File: config.mk
export PLATFORM = asap7
export DESIGN_NAME = scan_scheduler_flat
export DESIGN_NICKNAME = d
export VERILOG_FILES = /design/src/rtl/scan_scheduler_if.sv /design/src/rtl/scan_scheduler.sv /design/src/flat_wrapper.sv
export SDC_FILE = /design/constraint.sdc
export NUM_CORES = 1
export LEC_CHECK = 0
export ABC_CLOCK_PERIOD_IN_PS = 449
export BUFFER_PORTS_ARGS = -buffer_cell BUFx4_ASAP7_75t_R
export CELL_PAD_IN_SITES_DETAIL_PLACEMENT = 0
export CELL_PAD_IN_SITES_GLOBAL_PLACEMENT = 2
export CORE_MARGIN = 2
export CORE_UTILIZATION = 35
export CORNER = BC
export DETAILED_ROUTE_END_ITERATION = 6
export PLACE_DENSITY = 0.84
export SYNTH_ARGS = -nofsm -noshare
export SYNTH_HDL_FRONTEND = slang
export SYNTH_SLANG_ARGS = --single-unit
File: constraint.sdc
# times in ps, capacitances in fF
create_clock -name clk -period 449 [get_ports clk]
set_clock_uncertainty 5 [all_clocks]
set_input_delay 0 -clock clk [delete_from_list [all_inputs] [get_ports clk]]
set_output_delay 0 -clock clk [all_outputs]
set_load 10 [all_outputs]
File: src/rtl/scan_scheduler_if.sv
// Host/pulse-programmer signal bundle for the multi-scan scheduler.
// The slave modport is the scheduler's view; master is the host/programmer side.
interface scan_scheduler_if #(
    parameter int PH_ENTRIES = 4
);
    logic                      start;
    logic                      abort;
    logic [15:0]               num_scans;
    logic [31:0]               rep_delay;
    logic [5*PH_ENTRIES-1:0]   phase_table;
    logic [2:0]                phase_len;
    logic                      seq_done;
    logic                      seq_trig;
    logic [4:0]                tx_phase;
    logic [15:0]               scan_idx;
    logic                      busy;
    logic                      done;
    logic                      aborted;
    logic                      timeout_err;

    modport slave (
        input  start, abort, num_scans, rep_delay, phase_table, phase_len, seq_done,
        output seq_trig, tx_phase, scan_idx, busy, done, aborted, timeout_err
    );

    modport master (
        output start, abort, num_scans, rep_delay, phase_table, phase_len, seq_done,
        input  seq_trig, tx_phase, scan_idx, busy, done, aborted, timeout_err
    );
endinterface

File: src/rtl/scan_scheduler.sv
// Multi-scan controller: fires the pulse programmer num_scans times with a repetition
// delay, cycles tx phase through a table and guards every shot with a watchdog.
module scan_scheduler #(
    parameter int PH_ENTRIES  = 4,
    parameter int WDOG_CYCLES = 2**24
) (
    input  logic              clk,
    input  logic              rst,
    scan_scheduler_if.slave   bus
);
    localparam int          PH_W     = 5 * PH_ENTRIES;
    localparam int          PTR_W    = (PH_ENTRIES > 1) ? $clog2(PH_ENTRIES) : 1;
    localparam logic [2:0]  PH_MAX   = 3'(PH_ENTRIES);
    localparam logic [31:0] WDOG_LIM = 32'(WDOG_CYCLES - 1);

    typedef enum logic [2:0] {
        ST_IDLE   = 3'd0,
        ST_FIRE   = 3'd1,
        ST_WAIT   = 3'd2,
        ST_DELAY  = 3'd3,
        ST_FINISH = 3'd4
    } state_t;

    function automatic logic [4:0] ph_sel(input logic [PH_W-1:0] tbl, input logic [PTR_W-1:0] idx);
        logic [4:0] r;
        r = 5'd0;
        for (int i = 0; i < PH_ENTRIES; i++) begin
            if (idx == PTR_W'(i)) begin
                r = tbl[i*5 +: 5];
            end
        end
        return r;
    endfunction

    state_t            state_r, state_next_s;
    logic [15:0]       nscan_r, scan_idx_r;
    logic [31:0]       rep_r, dly_r, wdog_r;
    logic [PH_W-1:0]   table_r;
    logic [PTR_W-1:0]  len_m1_r, len_m1_s, ptr_r, ptr_next_s;
    logic [4:0]        tx_phase_r;
    logic              seq_trig_r, busy_r, done_r, aborted_r, tout_r;
    logic              accept_s, zero_s, shot_s, last_s, tout_s, abort_s;

    assign last_s     = (scan_idx_r + 16'd1) == nscan_r;
    assign ptr_next_s = (ptr_r == len_m1_r) ? {PTR_W{1'b0}} : ptr_r + PTR_W'(1);

    // Clamp the requested phase-cycle length to 1..PH_ENTRIES, stored as length-1.
    always_comb begin
        len_m1_s = {PTR_W{1'b0}};
        if (bus.phase_len == 3'd0) begin
            len_m1_s = {PTR_W{1'b0}};
        end else if (bus.phase_len > PH_MAX) begin
            len_m1_s = PTR_W'(PH_ENTRIES - 1);
        end else begin
            len_m1_s = PTR_W'(bus.phase_len - 3'd1);
        end
    end

    // State register.
    always_ff @(posedge clk) begin
        if (rst) begin
            state_r <= ST_IDLE;
        end else begin
            state_r <= state_next_s;
        end
    end

    // Next-state decode and per-cycle control strobes; abort overrides everything.
    always_comb begin
        state_next_s = state_r;
        accept_s     = 1'b0;
        zero_s       = 1'b0;
        shot_s       = 1'b0;
        tout_s       = 1'b0;
        abort_s      = 1'b0;
        case (state_r)
            ST_IDLE: begin
                if (bus.start && (bus.num_scans == 16'd0)) begin
                    zero_s = 1'b1;
                end else if (bus.start) begin
                    accept_s     = 1'b1;
                    state_next_s = ST_FIRE;
                end else begin
                    state_next_s = ST_IDLE;
                end
            end
            ST_FIRE: state_next_s = ST_WAIT;
            ST_WAIT: begin
                if (bus.seq_done) begin
                    shot_s = 1'b1;
                    if (last_s) begin
                        state_next_s = ST_FINISH;
                    end else if (rep_r == 32'd0) begin
                        state_next_s = ST_FIRE;
                    end else begin
                        state_next_s = ST_DELAY;
                    end
                end else if (wdog_r == WDOG_LIM) begin
                    tout_s       = 1'b1;
                    state_next_s = ST_IDLE;
                end else begin
                    state_next_s = ST_WAIT;
                end
            end
            ST_DELAY: begin
                if (dly_r == 32'd0) begin
                    state_next_s = ST_FIRE;
                end else begin
                    state_next_s = ST_DELAY;
                end
            end
            ST_FINISH: state_next_s = ST_IDLE;
            default:   state_next_s = ST_IDLE;
        endcase
        if (bus.abort && (state_r != ST_IDLE)) begin
            abort_s      = 1'b1;
            shot_s       = 1'b0;
            tout_s       = 1'b0;
            state_next_s = ST_IDLE;
        end else begin
            abort_s      = 1'b0;
        end
    end

    // Datapath: latched config, counters, phase pointer and registered outputs.
    always_ff @(posedge clk) begin
        if (rst) begin
            nscan_r    <= 16'd0;
            scan_idx_r <= 16'd0;
            rep_r      <= 32'd0;
            dly_r      <= 32'd0;
            wdog_r     <= 32'd0;
            table_r    <= {PH_W{1'b0}};
            len_m1_r   <= {PTR_W{1'b0}};
            ptr_r      <= {PTR_W{1'b0}};
            tx_phase_r <= 5'd0;
            seq_trig_r <= 1'b0;
            busy_r     <= 1'b0;
            done_r     <= 1'b0;
            aborted_r  <= 1'b0;
            tout_r     <= 1'b0;
        end else begin
            seq_trig_r <= (state_next_s == ST_FIRE);
            busy_r     <= (state_next_s != ST_IDLE);
            done_r     <= (state_next_s == ST_FINISH) || zero_s;
            aborted_r  <= abort_s;
            if (accept_s || zero_s) begin
                tout_r <= 1'b0;
            end else if (tout_s) begin
                tout_r <= 1'b1;
            end
            if (accept_s) begin
                nscan_r    <= bus.num_scans;
                rep_r      <= bus.rep_delay;
                table_r    <= bus.phase_table;
                len_m1_r   <= len_m1_s;
                ptr_r      <= {PTR_W{1'b0}};
                scan_idx_r <= 16'd0;
                tx_phase_r <= bus.phase_table[4:0];
            end
            if (state_r == ST_FIRE) begin
                wdog_r <= 32'd0;
            end else if (state_r == ST_WAIT) begin
                wdog_r <= wdog_r + 32'd1;
            end
            if (shot_s) begin
                scan_idx_r <= scan_idx_r + 16'd1;
                if (!last_s) begin
                    ptr_r      <= ptr_next_s;
                    tx_phase_r <= ph_sel(table_r, ptr_next_s);
                    if (rep_r != 32'd0) begin
                        dly_r <= rep_r - 32'd1;
                    end
                end
            end else if ((state_r == ST_DELAY) && (dly_r != 32'd0)) begin
                dly_r <= dly_r - 32'd1;
            end
        end
    end

    assign bus.seq_trig    = seq_trig_r;
    assign bus.tx_phase    = tx_phase_r;
    assign bus.scan_idx    = scan_idx_r;
    assign bus.busy        = busy_r;
    assign bus.done        = done_r;
    assign bus.aborted     = aborted_r;
    assign bus.timeout_err = tout_r;
endmodule
File: src/flat_wrapper.sv
// flat-port wrapper written by rule: the top's interface ports become plain ports
module scan_scheduler_flat 
#(
    parameter int PH_ENTRIES  = 4,
    parameter int WDOG_CYCLES = 2**24
)
  (clk, rst, bus_start, bus_abort, bus_num_scans, bus_rep_delay, bus_phase_table, bus_phase_len, bus_seq_done, bus_seq_trig, bus_tx_phase, bus_scan_idx, bus_busy, bus_done, bus_aborted, bus_timeout_err);
  scan_scheduler_if #(.PH_ENTRIES(PH_ENTRIES)) bus_i ();
  input  logic clk;
  input  logic rst;
  input wire logic [$bits(bus_i.start)-1:0] bus_start;
  input wire logic [$bits(bus_i.abort)-1:0] bus_abort;
  input wire logic [$bits(bus_i.num_scans)-1:0] bus_num_scans;
  input wire logic [$bits(bus_i.rep_delay)-1:0] bus_rep_delay;
  input wire logic [$bits(bus_i.phase_table)-1:0] bus_phase_table;
  input wire logic [$bits(bus_i.phase_len)-1:0] bus_phase_len;
  input wire logic [$bits(bus_i.seq_done)-1:0] bus_seq_done;
  output wire logic [$bits(bus_i.seq_trig)-1:0] bus_seq_trig;
  output wire logic [$bits(bus_i.tx_phase)-1:0] bus_tx_phase;
  output wire logic [$bits(bus_i.scan_idx)-1:0] bus_scan_idx;
  output wire logic [$bits(bus_i.busy)-1:0] bus_busy;
  output wire logic [$bits(bus_i.done)-1:0] bus_done;
  output wire logic [$bits(bus_i.aborted)-1:0] bus_aborted;
  output wire logic [$bits(bus_i.timeout_err)-1:0] bus_timeout_err;
  assign bus_i.start = bus_start;
  assign bus_i.abort = bus_abort;
  assign bus_i.num_scans = bus_num_scans;
  assign bus_i.rep_delay = bus_rep_delay;
  assign bus_i.phase_table = bus_phase_table;
  assign bus_i.phase_len = bus_phase_len;
  assign bus_i.seq_done = bus_seq_done;
  assign bus_seq_trig = bus_i.seq_trig;
  assign bus_tx_phase = bus_i.tx_phase;
  assign bus_scan_idx = bus_i.scan_idx;
  assign bus_busy = bus_i.busy;
  assign bus_done = bus_i.done;
  assign bus_aborted = bus_i.aborted;
  assign bus_timeout_err = bus_i.timeout_err;
  scan_scheduler #(.PH_ENTRIES(PH_ENTRIES), .WDOG_CYCLES(WDOG_CYCLES)) u_core (.clk(clk), .rst(rst), .bus(bus_i));
endmodule
## Word-level counts from Yosys, hierarchy flattened

Cells that the tools add are included.

| word-level totals | value |
|---|---|
| bits in registers | 165 |
| output and inout port bits | 26 |
| input port bits | 76 |

| cells by class | value |
|---|---|
| equality and inequality tests | 13 |
| add/sub/neg operators | 6 |
| multiplexer cells | 41 |
| reductions and logical operators | 20 |
| $lt $le $gt $ge | 1 |

Operators by type and width:

| kind | count |
|---|---|
| $mux 32 | 4 |
| $logic_not 32->1 | 2 |
| $reduce_bool 32->1 | 2 |
| $sub 32x1->32 const B | 2 |
| $mux 5 | 7 |
| $add 32x1->32 const B | 1 |
| $eq 32x24->1 const B | 1 |
| $mux 16 | 2 |
| $mux 2 | 9 |
| $add 16x1->16 const B | 1 |
| $eq 16x16->1 | 1 |
| $logic_not 16->1 | 1 |
| $mux 1 | 14 |
| $mux 3 | 4 |
| $pmux 3 s4 | 1 |
| $eq 3x1->1 const B | 2 |
| $eq 3x2->1 const B | 2 |
| $logic_not 3->1 | 2 |
| $reduce_bool 3->1 | 2 |
| $eq 2x2->1 const B | 2 |
| $ne 2x2->1 const B | 2 |
| $reduce_bool 2->1 | 2 |
| $reduce_or 2->1 | 2 |
| $eq 3x3->1 const B | 1 |
| other kinds (9) | 12 |

## Logic depth before layout (Yosys ltp)

Gate-level depths: netlist (run 1).

| depth | value |
|---|---|
| depth after elaboration | 9 |
| depth in mapped cells | 13 |
| mapped depth without buffers | 8 |

## Least setup slack after synthesis (run 1)

No wires, ideal clock.

| path | value |
|---|---|
| path type | flip-flop to flip-flop |
| from | register u_core.scan_idx_r[3] (netlist: u_core.bus.scan_idx[3]) |
| to | register u_core.dly_r[28] |
| arrival time | 288.8 ps |
| path slack | 145.1 ps |
| buffers on the path | 5 |
| period minus slack after synthesis | 303.9 ps |
| stages on the path, launching flop included | 14 |
| path through | DFFHQNx1 -> BUFx6f -> OR5x1 -> BUFx6f -> BUFx12f -> OR2x2 -> AO21x2 -> AOI211x1 -> AND5x2 -> OA21x2 -> BUFx6f -> BUFx6f -> NAND2x1 -> OA211x2 |

| on the way | value |
|---|---|
| cells in the longest elaborated chain, start to end | 4 |

RTL lines:

| what | RTL line | source |
|---|---|---|
| start: declaration | scan_scheduler.sv:36 | `logic [15:0] nscan_r, scan_idx_r;` |
| start signal: assignment | scan_scheduler.sv:167 | `scan_idx_r <= scan_idx_r + 16'd1;` |
| $add 16x1->16 | scan_scheduler.sv:44 | `assign last_s = (scan_idx_r + 16'd1) == nscan_r;` |
| $eq 16x16->1 | scan_scheduler.sv:44 |  |
| $ne 2x2->1 (no line) | - |  |
| $reduce_and 3->1 (no line) | - |  |
| end signal: assignment | scan_scheduler.sv:172 | `dly_r <= rep_r - 32'd1;` |
| end signal: assignment | scan_scheduler.sv:176 | `dly_r <= dly_r - 32'd1;` |
| end: declaration | scan_scheduler.sv:37 | `logic [31:0] rep_r, dly_r, wdog_r;` |

No other way between the ends.
A chain may end at the register's enable or synchronous reset.

## Final worst setup path (run 1)

| path | value |
|---|---|
| from | register u_core.scan_idx_r[0] (netlist: u_core.bus.scan_idx[0]) |
| to | register u_core.dly_r[31] |

The elaborated chain is that of the path after synthesis.

==> results_dict.tcl, run 1 <==
set metrics [dict create \
    core_area_um2 401 \
    critPathArrivalTime_ps 440 \
    synth.yosys.seq_area_share_pct 33.8 \
    rows 74 \
    worst_setup_path_start_kind "flop" \
    synth_cell_types 45 \
    dr.first_iter.drc_count 350 \
    setup_violations 0 \
    synthesized_netlist_net_count 1202 \
    status "finished clean" \
    insertion_delay_ps 67 \
    postCtsSetupBuffers 0 \
    quantity_of_gates_resized_following_cts 0 \
    post_synth_design_cell_area_um2 142 \
    final_layout_size_suffix_gt1_share_pct 50.0 \
    share_seq_of_total_power_pct 33.1 \
    clock_path_buffers 2 \
    fp.dieW_um 24.2 \
    whs_ps 4.72 \
    hpwl_um 2550 \
    cellLeakagePower_nw 123 \
    viasPerCell 7.27 \
    first_global_vias 11066 \
    clock_net_sink_count 165 \
    max_slew_margin_pct 43.6 \
    post_drt_wl_per_cell_um 2.28 \
    start_util_pct 35.5 \
    rr_worst_depth 8 \
    drtAntennaViolNets 0 \
    endpoint "u_core.dly_r[31]$_SDFFE_PP0P_" \
    clock_tree.htree_level_count 4 \
    dieHeight_um 24.2 \
    power.internal_w 0.00142 \
    synth.avg_cell_area_um2 0.126 \
    critical_path.reg2reg.endpoint "u_core.dly_r[31]$_SDFFE_PP0P_" \
    grt_pass1_wl_um 5820 \
    fraction_of_power_spent_switching_nets_pct 33.8 \
    critical_path_startpoint "u_core.bus.scan_idx[0]$_SDFFE_PP0P_" \
    switching_power_w 0.000724 \
    worst_setup_path_class "reg2reg" \
    power.share.combinational_pct 40.9 \
    synth_cells 1126 \
    fmaxAchievable_mhz 2620 \
    tritoncts.num_buffers 17 \
    timing.final.hold_violations 0 \
    finalCritPeriodShare_pct 85.0 \
    timing.setup.tns_ps 0 \
    design.die.area_um2 584 \
    clock_power_share_pct 26.0 \
    route.m4.wl_um 282 \
    critical_r2r_launch "u_core.bus.scan_idx[0]$_SDFFE_PP0P_" \
    io_buffers 101 \
    root_buffer "BUFx4_ASAP7_75t_R" \
    postRouteWirelength_um 3880 \
    worst_slew_pin_slew_ps 180 \
    grtUsageTotal_pct 7.70 \
    m3WireLength_um 1900 \
    routedLengthm2_um 1570 \
    drv_slew 0 \
    cap_viol_max_count 0 \
    antenna_cells 0 \
    worst_setup_hold_path_clk_slew_ps 14 \
    grt_overflow_total 0 \
    rsz0062_at_grt "false" \
    finalCriticalPeriod_ps 382 \
    num_vias 12380 \
    hold_depth 6 \
    last_weighted_congestion_value_of_the_routability_driven_placer 0.557 \
    route.detailed.drc 0 \
    area.growth.synth_to_final_pct 29.9 \
    io_pins 102 \
    cellPowerDensity_nw_per_um2 11600 \
    worstHoldPathType "in2reg" \
    worst-endpoint-required_ps 507 \
    timing.critical_path.fanout_max 17 \
    ys_seq_elements 165 \
    peak_supply_drop_mv 4.49 \
    worstSetupEndpointType "flop" \
    detail_route.first_pass.iterations 4 \
    num-nets-final 1619 \
    ys.warnings.count 1 \
    reg2reg_slack_ps 67 \
    cts_tree "done" \
    grt_max_degree 56 \
]
[power by group through the flow]
stage | registers, W | logic (W) | clock network [W]
floorplan | 0.000709 | 0.000692 | 0
global placement | 0.000726 | 0.000779 | 0
detailed placement | 0.000725 | 0.000780 | 0
CTS | 0.000708 | 0.000855 | 0.000563
global route | 0.000712 | 0.000910 | 0.000581
finish | 0.000709 | 0.000877 | 0.000557
[cells in the final DEF (no fill, tap or decap), types with 15 or more instances in the layout]
cell and n:
BUFx2_ASAP7_75t_R 358, DFFHQNx1_ASAP7_75t_R 165, NAND2x1_ASAP7_75t_R 108, BUFx4_ASAP7_75t_R 102
AO21x1_ASAP7_75t_R 95, OA211x2_ASAP7_75t_R 85, AND3x1_ASAP7_75t_R 81, INVx1_ASAP7_75t_R 69
AND2x2_ASAP7_75t_R 63, OR3x1_ASAP7_75t_R 52, OR4x1_ASAP7_75t_R 37, OA21x2_ASAP7_75t_R 37
AOI21x1_ASAP7_75t_R 30, AND4x1_ASAP7_75t_R 27, OAI21x1_ASAP7_75t_R 25, NOR2x1_ASAP7_75t_R 23
AND5x1_ASAP7_75t_R 22, XOR2x2_ASAP7_75t_R 21, OR2x2_ASAP7_75t_R 18, XNOR2x2_ASAP7_75t_R 16
BUFx10_ASAP7_75t_R 16, BUFx3_ASAP7_75t_R 15
[kinds of logic after synthesis]
logic type,after synthesis,synth area share [%]
xor gates and xnor gates,41,4.66
buffers and inverters,151,6.78
and+or+nand+nor,453,29.7
AOI/OAI and AO/OA,316,25.1
DFF,165,33.8
[final cells by class]
class / instances / area, µm²
well taps: 148 / 4.32
clock inverters: 9 / 1.57
flip-flops and latches: 165 / 48.1
repair buffers: 479 / 38.4
fillers: 2019 / 216
multi-input cells: 810 / 84.7
inverters: 70 / 3.08
clock buffers: 22 / 4.71
[layer usage]
layer  track usage, %  vias up  part of all wire, %
M7                  0        -                    0
M6                  0        0                    0
M5               2.29        0                  3.3
M4               2.35      113                  7.3
M3               15.2      613                   49
M2               17.7     6753                   41
M1                  -     4901                    -
[sequential cells by signal, indices dropped and copies added, names as in the netlist, 2 cells and up]
| signal | cells |
|---|---|
| u_core.ptr_r | 2 |
| u_core.nscan_r | 16 |
| u_core.len_m1_r | 2 |
| u_core.rep_r | 32 |
| u_core.bus.scan_idx | 16 |
| u_core.bus.tx_phase | 5 |
| u_core.state_r | 3 |
| u_core.table_r | 20 |
| u_core.dly_r | 32 |
| u_core.wdog_r | 32 |
[metrics by stage]
step | utilization [%] | worst slack (ps) | cells | instance area, µm² | power [W]
floorplan | - | 145 | 1126 | 142 | 0.00140
global placement | 38.0 | 72.3 | 1313 | 152 | 0.00151
detailed placement | 38.0 | 71.4 | 1314 | 153 | 0.00150
CTS | 44.5 | 73.8 | 1616 | 179 | 0.00213
global route | 46.1 | 57.7 | 1703 | 185 | 0.00220
finish | 46.1 | 67.2 | 1703 | 185 | 0.00214
[how the worst min path moves through the flow]
stage | endpoint | startpoint | slack, ps
floorplan | u_core.bus.aborted$_SDFF_PP0_ | bus_abort | -6
global placement | u_core.bus.aborted$_SDFF_PP0_ | bus_abort | 19
detailed placement | u_core.bus.aborted$_SDFF_PP0_ | bus_abort | 19
CTS | u_core.rep_r[21]$_SDFFE_PP0P_ | bus_rep_delay[21] | -15
global route | u_core.nscan_r[13]$_SDFFE_PP0P_ | bus_num_scans[13] | 0.7
finish | u_core.len_m1_r[1]$_SDFFE_PP0P_ | bus_phase_len[1] | 5
[cell usage after synthesis, drive strengths merged]
master  count  share of area (%)
OA22        2               0.20
BUF        81                4.6
AO211       1               0.16
OA222       4               0.49
AOI211      7               0.86
OA211      85                7.0
OA31        7                1.1
AOI221      3               0.43
AO221       2               0.20
AND2       64                4.0
OAI21      25                2.0
AO22        3               0.29
NAND2     109                6.7
NOR2       26                1.7
AO33        1               0.10
OR4        38                2.7
AND3       81                5.0
AO21       96                5.9
OR3        52                3.2
AOI22       1               0.10
AOI21      30                2.5
OAI22       2               0.20
AO32        9               0.74
OA21       37                2.7
AND4       28                2.0
INV        70                2.2
OR2        18                1.1
XNOR2      20                2.3
AO31        1               0.16
OR5        10               0.83
NAND3       2               0.23
DFFHQN    165                 34
AND5       23                2.0
NOR3        2               0.23
XOR2       21                2.4
[worst max-delay path, stage by stage (launching register included)]
cell	delay (ps)
DFFHQNx1_ASAP7_75t_R	57
OR5x1_ASAP7_75t_R	70
OR4x1_ASAP7_75t_R	43
XNOR2x1_ASAP7_75t_R	22
AOI211x1_ASAP7_75t_R	14
AND5x2_ASAP7_75t_R	51
NOR2x2_ASAP7_75t_R	41
OA211x2_ASAP7_75t_R	46
OA31x2_ASAP7_75t_R	17
[what timing repair did]
item / in CTS / in global routing
setup endpoints to repair: 0 / 0
hold buffers: 271 / 87
endpoints found under the hold margin: 116 / 47
Note: power is estimated with default switching activity, not from simulation.
==> run 2: changes to the inputs <==
--- a/config.mk
+++ b/config.mk
@@ -5,6 +5,7 @@
 export SDC_FILE = /design/constraint.sdc
 export NUM_CORES = 1
 export LEC_CHECK = 0
+export ABC_AREA = 1
 export ABC_CLOCK_PERIOD_IN_PS = 449
 export BUFFER_PORTS_ARGS = -buffer_cell BUFx4_ASAP7_75t_R
 export CELL_PAD_IN_SITES_DETAIL_PLACEMENT = 0
@@ -13,7 +14,7 @@
 export CORE_UTILIZATION = 35
 export CORNER = BC
 export DETAILED_ROUTE_END_ITERATION = 6
-export PLACE_DENSITY = 0.84
+export PLACE_DENSITY = 0.85
 export SYNTH_ARGS = -nofsm -noshare
 export SYNTH_HDL_FRONTEND = slang
 export SYNTH_SLANG_ARGS = --single-unit
==> run 2 against run 1 <==
- register-to-register slack lost 18 ps
- clock power up 3%
- first-iteration DRC count shrank 37%
- largest power group unchanged
- setup slack got worse by 18 ps
- critical endpoint is now u_core.dly_r[24]$_SDFFE_PP0P_
- global-route usage is 1.0 points lower
- final cell count is 1.4% higher
- sequential cell count unchanged
- fmax decreased by 4.5%
- synthesized area is 1.0% lower
- sequential share of layout area grew 0.37 points
- utilization up 0.22 points
==> results_dict.tcl, run 2 <==
set metrics [dict create \
    status "finished clean" \
    reg2reg_slack_ps 49 \
    fmaxAchievable_mhz 2500 \
    largestRegisters "u_core.dly_r (32), u_core.rep_r (32), u_core.wdog_r (32)" \
    synth_cell_types 37 \
    worstSetupEndpointType "flop" \
    rsz0062_at_grt "false" \
    design.die.area_um2 579 \
    area.growth.synth_to_final_pct 29.4 \
    register_area_um2 48.1 \
    fin_area_um2 182 \
    worst_setup_path_start_kind "flop" \
    postRouteWirelength_um 3290 \
    final_core_util_pct 46.3 \
    finalCritPeriodShare_pct 89.1 \
    fillers 1995 \
    start_util_pct 35.8 \
    cap_viol_max_count 0 \
    fp.dieW_um 24.1 \
    synth_async_reset_ratio_pct 0 \
    area_occupied_by_multi_input_gates_um2 80.1 \
    post_synth_design_cell_area_um2 141 \
    synth.avg_cell_area_um2 0.122 \
    rr_worst_depth 15 \
    timing.critical_path.fanout_max 64 \
    cp_cell_sequence "NOR2x2 > NAND2x2 > NOR2x2 > NAND2x2 > INVx2 > NAND2x2 > NAND2x2 > AO21x1 > AOI21x1 > NAND2x1 > OAI21x1 > OAI21x1 > BUFx6f > OR2x2 > AOI21x1" \
    placed_cell_area_um2 152 \
    synth.yosys.seq_area_share_pct 34.1 \
    top_cells_by_area_synth "DFFHQNx1_ASAP7_75t_R, OA21x2_ASAP7_75t_R, NAND2x1_ASAP7_75t_R" \
    num_vias 11158 \
    ys_dominant_reg_cell "DFFHQNx1_ASAP7_75t_R" \
    postCtsSetupBuffers 0 \
    finalCriticalPeriod_ps 400 \
    io_pins 102 \
    hpwl_um 2250 \
    route.m4.wl_um 219 \
    worst_slew_pin_slew_ps 209 \
    synth.largest_area_cell "DFFHQNx1_ASAP7_75t_R" \
    layout.cells.most_common "BUFx2_ASAP7_75t_R" \
    worst_path_most_repeated_cell "NAND2x2_ASAP7_75t_R" \
    commonest_non_fill_non_tap_cells_in_the_layout "BUFx2_ASAP7_75t_R, INVx1_ASAP7_75t_R, DFFHQNx1_ASAP7_75t_R" \
    clock_tree.htree_level_count 4 \
    synth-adder-area-share_pct 0 \
    antenna_cells 0 \
    route.detailed.drc 0 \
    post_drt_wl_per_cell_um 1.91 \
    critical_path.reg2reg.endpoint "u_core.dly_r[24]$_SDFFE_PP0P_" \
    insertion_delay_ps 65 \
    worst_setup_hold_path_clk_slew_ps 16 \
    grt_pass1_wl_um 5100 \
    dominant_combinational_cell_family_by_area_after_synthesis "simple AND/OR/NAND/NOR gates" \
    viasPerCell 6.46 \
    grtUsageTotal_pct 6.69 \
    worst_setup_path_class "reg2reg" \
    clock_path_buffers 2 \
    synthSimpleGateAreaFrac_pct 26.2 \
    area_fraction_in_compound_gates_after_synthesis_pct 25.6 \
    setup_violations 0 \
    cts_tree "done" \
    detail_route.first_pass.iterations 4 \
    last_weighted_congestion_value_of_the_routability_driven_placer 0.546 \
    peak_supply_drop_mv 3.93 \
    m3WireLength_um 1540 \
    synth.top_cells.by_count "INVx1_ASAP7_75t_R, DFFHQNx1_ASAP7_75t_R, NAND2x1_ASAP7_75t_R, OA21x2_ASAP7_75t_R, NOR2x1_ASAP7_75t_R" \
    final_layout_size_suffix_gt1_share_pct 46.8 \
    synthesized_netlist_net_count 1227 \
    cellPowerDensity_nw_per_um2 10800 \
    io_buffers 101 \
    synth_top_area_share_pct 34.1 \
    grt_overflow_total 0 \
    hold_depth 6 \
    synth_xor_xnor_area_share_pct 5.04 \
    slowest_delay_ps 53 \
    worst-endpoint-required_ps 495 \
    clock_net_sink_count 165 \
    max_slew_margin_pct 34.7 \
    synth_cells 1151 \
    critical_r2r_launch "u_core.bus.scan_idx[0]$_SDFFE_PP0P_" \
    post-layout-total-power_w 0.00197 \
    tritoncts.num_buffers 17 \
    drv_slew 0 \
    ys.warnings.count 1 \
    timing.hold.worst_endpoint "u_core.table_r[18]$_SDFFE_PP0P_" \
    synthMostInstantiatedCell "INVx1_ASAP7_75t_R" \
    drtAntennaViolNets 0 \
    dr.first_iter.drc_count 222 \
    num-nets-final 1643 \
    ys_seq_elements 165 \
    timing.final.hold_violations 0 \
    hp-start "bus_phase_table[18]" \
    critPathSlowestCell "DFFHQNx1_ASAP7_75t_R" \
    first_global_vias 10236 \
    grt_max_degree 65 \
    root_buffer "BUFx4_ASAP7_75t_R" \
    dieHeight_um 24.1 \
    timing.setup.tns_ps 0 \
    worstHoldPathType "in2reg" \
    routedLengthm2_um 1450 \
    critPathArrivalTime_ps 445 \
    rows 73 \
    cellLeakagePower_nw 118 \
    core_area_um2 394 \
]
[run 2: worst max-delay path by stage]
stage	slack (ps)	cells after the start	to	start
6_report	49	15	u_core.dly_r[24]$_SDFFE_PP0P_	u_core.bus.scan_idx[0]$_SDFFE_PP0P_
5_1_grt	51	15	u_core.dly_r[24]$_SDFFE_PP0P_	u_core.bus.scan_idx[0]$_SDFFE_PP0P_
4_1_cts	67	16	u_core.dly_r[0]$_SDFFE_PP0P_	u_core.bus.scan_idx[0]$_SDFFE_PP0P_
3_5_place_dp	79	15	u_core.dly_r[24]$_SDFFE_PP0P_	u_core.bus.scan_idx[0]$_SDFFE_PP0P_
3_3_place_gp	81	15	u_core.dly_r[24]$_SDFFE_PP0P_	u_core.bus.scan_idx[0]$_SDFFE_PP0P_
2_1_floorplan	128	14	u_core.dly_r[13]$_SDFFE_PP0P_	u_core.bus.scan_idx[0]$_SDFFE_PP0P_
[run 2: cells by family after synthesis]
family | after synthesis
simple gates | 378
compound gates | 334
buf+inv | 230
flops | 165
xor+xnor | 44
[run 2: layout make-up]
class                           instances  area share, %
Tap cell                              146           2.34
Multi-Input combinational cell        756           43.9
Inverter                              175           4.24
Sequential cell                       165           26.4
Clock buffer                           26           2.94
Timing Repair Buffer                  452           19.8
Clock inverter                          6          0.320
[run 2: routing by layer]
| metal | track usage [%] | vias up | part of all wire [%] |
|---|---|---|---|
| M1 | - | 4597 | - |
| M2 | 16.4 | 6078 | 44 |
| M3 | 12.6 | 415 | 47 |
| M4 | 1.78 | 68 | 6.7 |
| M5 | 1.76 | 0 | 2.7 |
| M6 | 0 | 0 | 0 |
| M7 | 0 | - | 0 |
[run 2: where the power goes]
group	switching, W	internal [W]	leakage [nW]
clock	0.000233	0.000343	5.57
combinational	0.000352	0.000371	85.7
sequential	0.0000356	0.000631	26.9
[run 2: critical path: cells and delay by family (launching register included)]
| kind | cells | cell delay, ps |
|---|---|---|
| DFF | 1 | 53 |
| buffers and inverters | 2 | 44 |
| AOI/OAI and AO/OA | 5 | 83 |
| and+or+nand+nor | 8 | 152 |
[run 2: what timing repair did]
action | CTS | global route
endpoints found under the hold margin | 97 | 43
resized for setup | 0 | 0
hold buffers | 278 | 62
[run 2: metrics by stage]
step / setup slack (ps) / hold slack (ps) / instances
2_1_floorplan: 128 / 0.571 / 1151
3_3_place_gp: 80.8 / 17.6 / 1354
3_5_place_dp: 79.2 / 17.6 / 1354
4_1_cts: 66.9 / -17.1 / 1664
5_1_grt: 51.1 / 0.912 / 1726
6_report: 49.1 / 3.84 / 1726
==> run 3: changes to the inputs <==
--- a/config.mk
+++ b/config.mk
@@ -5,16 +5,16 @@
 export SDC_FILE = /design/constraint.sdc
 export NUM_CORES = 1
 export LEC_CHECK = 0
-export ABC_AREA = 1
-export ABC_CLOCK_PERIOD_IN_PS = 449
+export ABC_CLOCK_PERIOD_IN_PS = 370
 export BUFFER_PORTS_ARGS = -buffer_cell BUFx4_ASAP7_75t_R
 export CELL_PAD_IN_SITES_DETAIL_PLACEMENT = 0
 export CELL_PAD_IN_SITES_GLOBAL_PLACEMENT = 2
+export CORE_ASPECT_RATIO = 0.7
 export CORE_MARGIN = 2
 export CORE_UTILIZATION = 35
 export CORNER = BC
 export DETAILED_ROUTE_END_ITERATION = 6
-export PLACE_DENSITY = 0.85
+export PLACE_DENSITY = 0.84
 export SYNTH_ARGS = -nofsm -noshare
 export SYNTH_HDL_FRONTEND = slang
 export SYNTH_SLANG_ARGS = --single-unit
==> constraint.sdc (replaced) <==
# times in ps, capacitances in fF
create_clock -name clk -period 370 [get_ports clk]
set_clock_uncertainty 5 [all_clocks]
set_input_delay 0 -clock clk [delete_from_list [all_inputs] [get_ports clk]]
set_output_delay 0 -clock clk [all_outputs]
set_load 10 [all_outputs]
==> run 3 against run 2 <==
- routed wire length up 16%
- die area up 1.3%
- critical path depth down 5
- non-clock buffer count down 30
- sequential power up 29%
- count of clock-buffer cells in the layout unchanged
- critical endpoint is now u_core.ptr_r[1]$_SDFF_PP0_
==> results_dict.tcl, run 3 (synthesis results as in run 1) <==
set metrics [dict create \
    tritoncts.num_buffers 17 \
    grt_overflow_total 0 \
    finalCriticalPeriod_ps 350 \
    fp.dieW_um 28.1 \
    antenna_cells 0 \
    insertion_delay_ps 64 \
    final_layout_size_suffix_gt1_share_pct 48.2 \
    clock_path_buffers 2 \
    start_util_pct 36.0 \
    num_vias 12329 \
    worst-endpoint-required_ps 416 \
    detail_route.first_pass.iterations 4 \
    worst_path_most_repeated_cell "BUFx3_ASAP7_75t_R" \
    worst_setup_path_class "reg2reg" \
    viasPerCell 7.61 \
    grt_max_degree 63 \
    largestRegisters "u_core.dly_r (32), u_core.rep_r (32), u_core.wdog_r (32)" \
    root_buffer "BUFx8_ASAP7_75t_R" \
    worst_setup_hold_path_clk_slew_ps 11 \
    worst_slew_pin_slew_ps 133 \
    critPathSlowestCell "OR5x1_ASAP7_75t_R" \
    cellLeakagePower_nw 124 \
    worstHoldPathType "in2reg" \
    cts_tree "done" \
    slowest_delay_ps 65 \
    quantity_of_gates_resized_following_cts 0 \
    setup_violations 0 \
    rsz0062_at_grt "false" \
    max_slew_margin_pct 58.4 \
    rows 61 \
    dieHeight_um 20.9 \
    io_pins 102 \
    route.m4.wl_um 329 \
    dr.first_iter.drc_count 342 \
    finalCritPeriodShare_pct 94.6 \
    area_occupied_by_multi_input_gates_um2 84.7 \
    post_drt_wl_per_cell_um 2.36 \
    postRouteWirelength_um 3820 \
    status "finished clean" \
    clock_tree.htree_level_count 4 \
    drtAntennaViolNets 0 \
    first_global_vias 11006 \
    routedLengthm2_um 1750 \
    layout.cells.most_common "BUFx2_ASAP7_75t_R" \
    hpwl_um 2590 \
    design.die.area_um2 587 \
    critPathArrivalTime_ps 396 \
    fillers 1998 \
    cap_viol_max_count 0 \
    drv_slew 0 \
    grtUsageTotal_pct 7.69 \
    postCtsSetupBuffers 0 \
    num-nets-final 1562 \
    final.setup.worst_slack_ps 20.1 \
    area.growth.synth_to_final_pct 28.5 \
    clock_net_sink_count 165 \
    place_worst_setup_slack_ps 22.4 \
    worst_setup_path_start_kind "flop" \
    whs_ps 2.97 \
    timing.setup.tns_ps 0 \
    grt_pass1_wl_um 5870 \
    last_weighted_congestion_value_of_the_routability_driven_placer 0.579 \
    cellPowerDensity_nw_per_um2 15700 \
    route.detailed.drc 0 \
    cp_cell_sequence "OR5x1 > BUFx3 > NOR2x2 > AOI211x1 > NOR3x1 > AND5x2 > BUFx3 > OA21x2 > AO21x1 > AO33x2" \
    commonest_non_fill_non_tap_cells_in_the_layout "BUFx2_ASAP7_75t_R, DFFHQNx1_ASAP7_75t_R, NAND2x1_ASAP7_75t_R" \
    fmaxAchievable_mhz 2860 \
    hold_buffers 267 \
    timing.final.hold_violations 0 \
    peak_supply_drop_mv 5.69 \
    critical_path.n_buffers_inverters 2 \
    register_area_um2 48.1 \
    io_buffers 101 \
    worstSetupEndpointType "flop" \
    timing.critical_path.max_delay_family "simple AND/OR/NAND/NOR gates" \
    timing.critical_path.fanout_max 19 \
    core_area_um2 396 \
    m3WireLength_um 1650 \
]
run 3: cell types whose count changed in the layout (fill, tap and decap cells not counted), moves of 25 or more:
cell and delta:
AND3x1_ASAP7_75t_R +37, AO21x1_ASAP7_75t_R +43, AOI21x1_ASAP7_75t_R -34, BUFx2_ASAP7_75t_R -51, INVx1_ASAP7_75t_R -101, NAND3x1_ASAP7_75t_R -25
NOR2x1_ASAP7_75t_R -64, OA211x2_ASAP7_75t_R +59, OA21x2_ASAP7_75t_R -74, OAI21x1_ASAP7_75t_R -46, OR3x1_ASAP7_75t_R +52, OR4x1_ASAP7_75t_R +34
run 3: layer usage:
metal	vias to the layer above	share of wire, %	global-route usage (%)
M1	4788	-	-
M4	96	8.6	2.26
M3	697	43	13.5
M6	0	0	0
M7	-	0	0
M2	6746	46	20.2
M5	2	2.5	1.62
run 3: area by class of cell:
cell class / instances / share of cell area (%)
multi-input cells: 810 / 46.3
repair buffers: 422 / 18.8
flip-flops and latches: 165 / 26.3
well taps: 122 / 1.95
clock buffers: 26 / 4.39
clock inverters: 6 / 0.598
inverters: 70 / 1.68
run 3: report_power, final:
| part | switching [W] | internal [W] |
|---|---|---|
| clock | 0.000328 | 0.000640 |
| sequential | 0.0000781 | 0.000781 |
| combinational | 0.000498 | 0.000550 |
run 3: worst paths after layout:
path	startpoint	end	slack, ps	depth (start not counted)
worst max register to register	u_core.bus.scan_idx[4]$_SDFFE_PP0P_	u_core.ptr_r[1]$_SDFF_PP0_	20	10
worst max-delay path	u_core.bus.scan_idx[4]$_SDFFE_PP0P_	u_core.ptr_r[1]$_SDFF_PP0_	20	10
worst min-delay path	rst	u_core.state_r[2]$_SDFF_PP0_	3	5
worst min register to register	u_core.dly_r[13]$_SDFFE_PP0P_	u_core.dly_r[13]$_SDFFE_PP0P_	40	1
run 3: metrics by stage:
stage                     area [µm²]  power (W)  util (%)  cells
after floorplan                  142    0.00170         -   1126
after global placement           153    0.00182      38.5   1298
after detailed placement         153    0.00182      38.5   1298
after CTS                        181    0.00287      45.8   1597
after global routing             183    0.00295      46.2   1621
final                            183    0.00288      46.2   1621
run 3: worst reg2reg max path, delay by kind of cell, from the launching register on:
kind	cells	stage delay [ps]
DFF	1	37
and+or+nand+nor	4	135
buffers and inverters	2	66
AOI/OAI and AO/OA	4	98
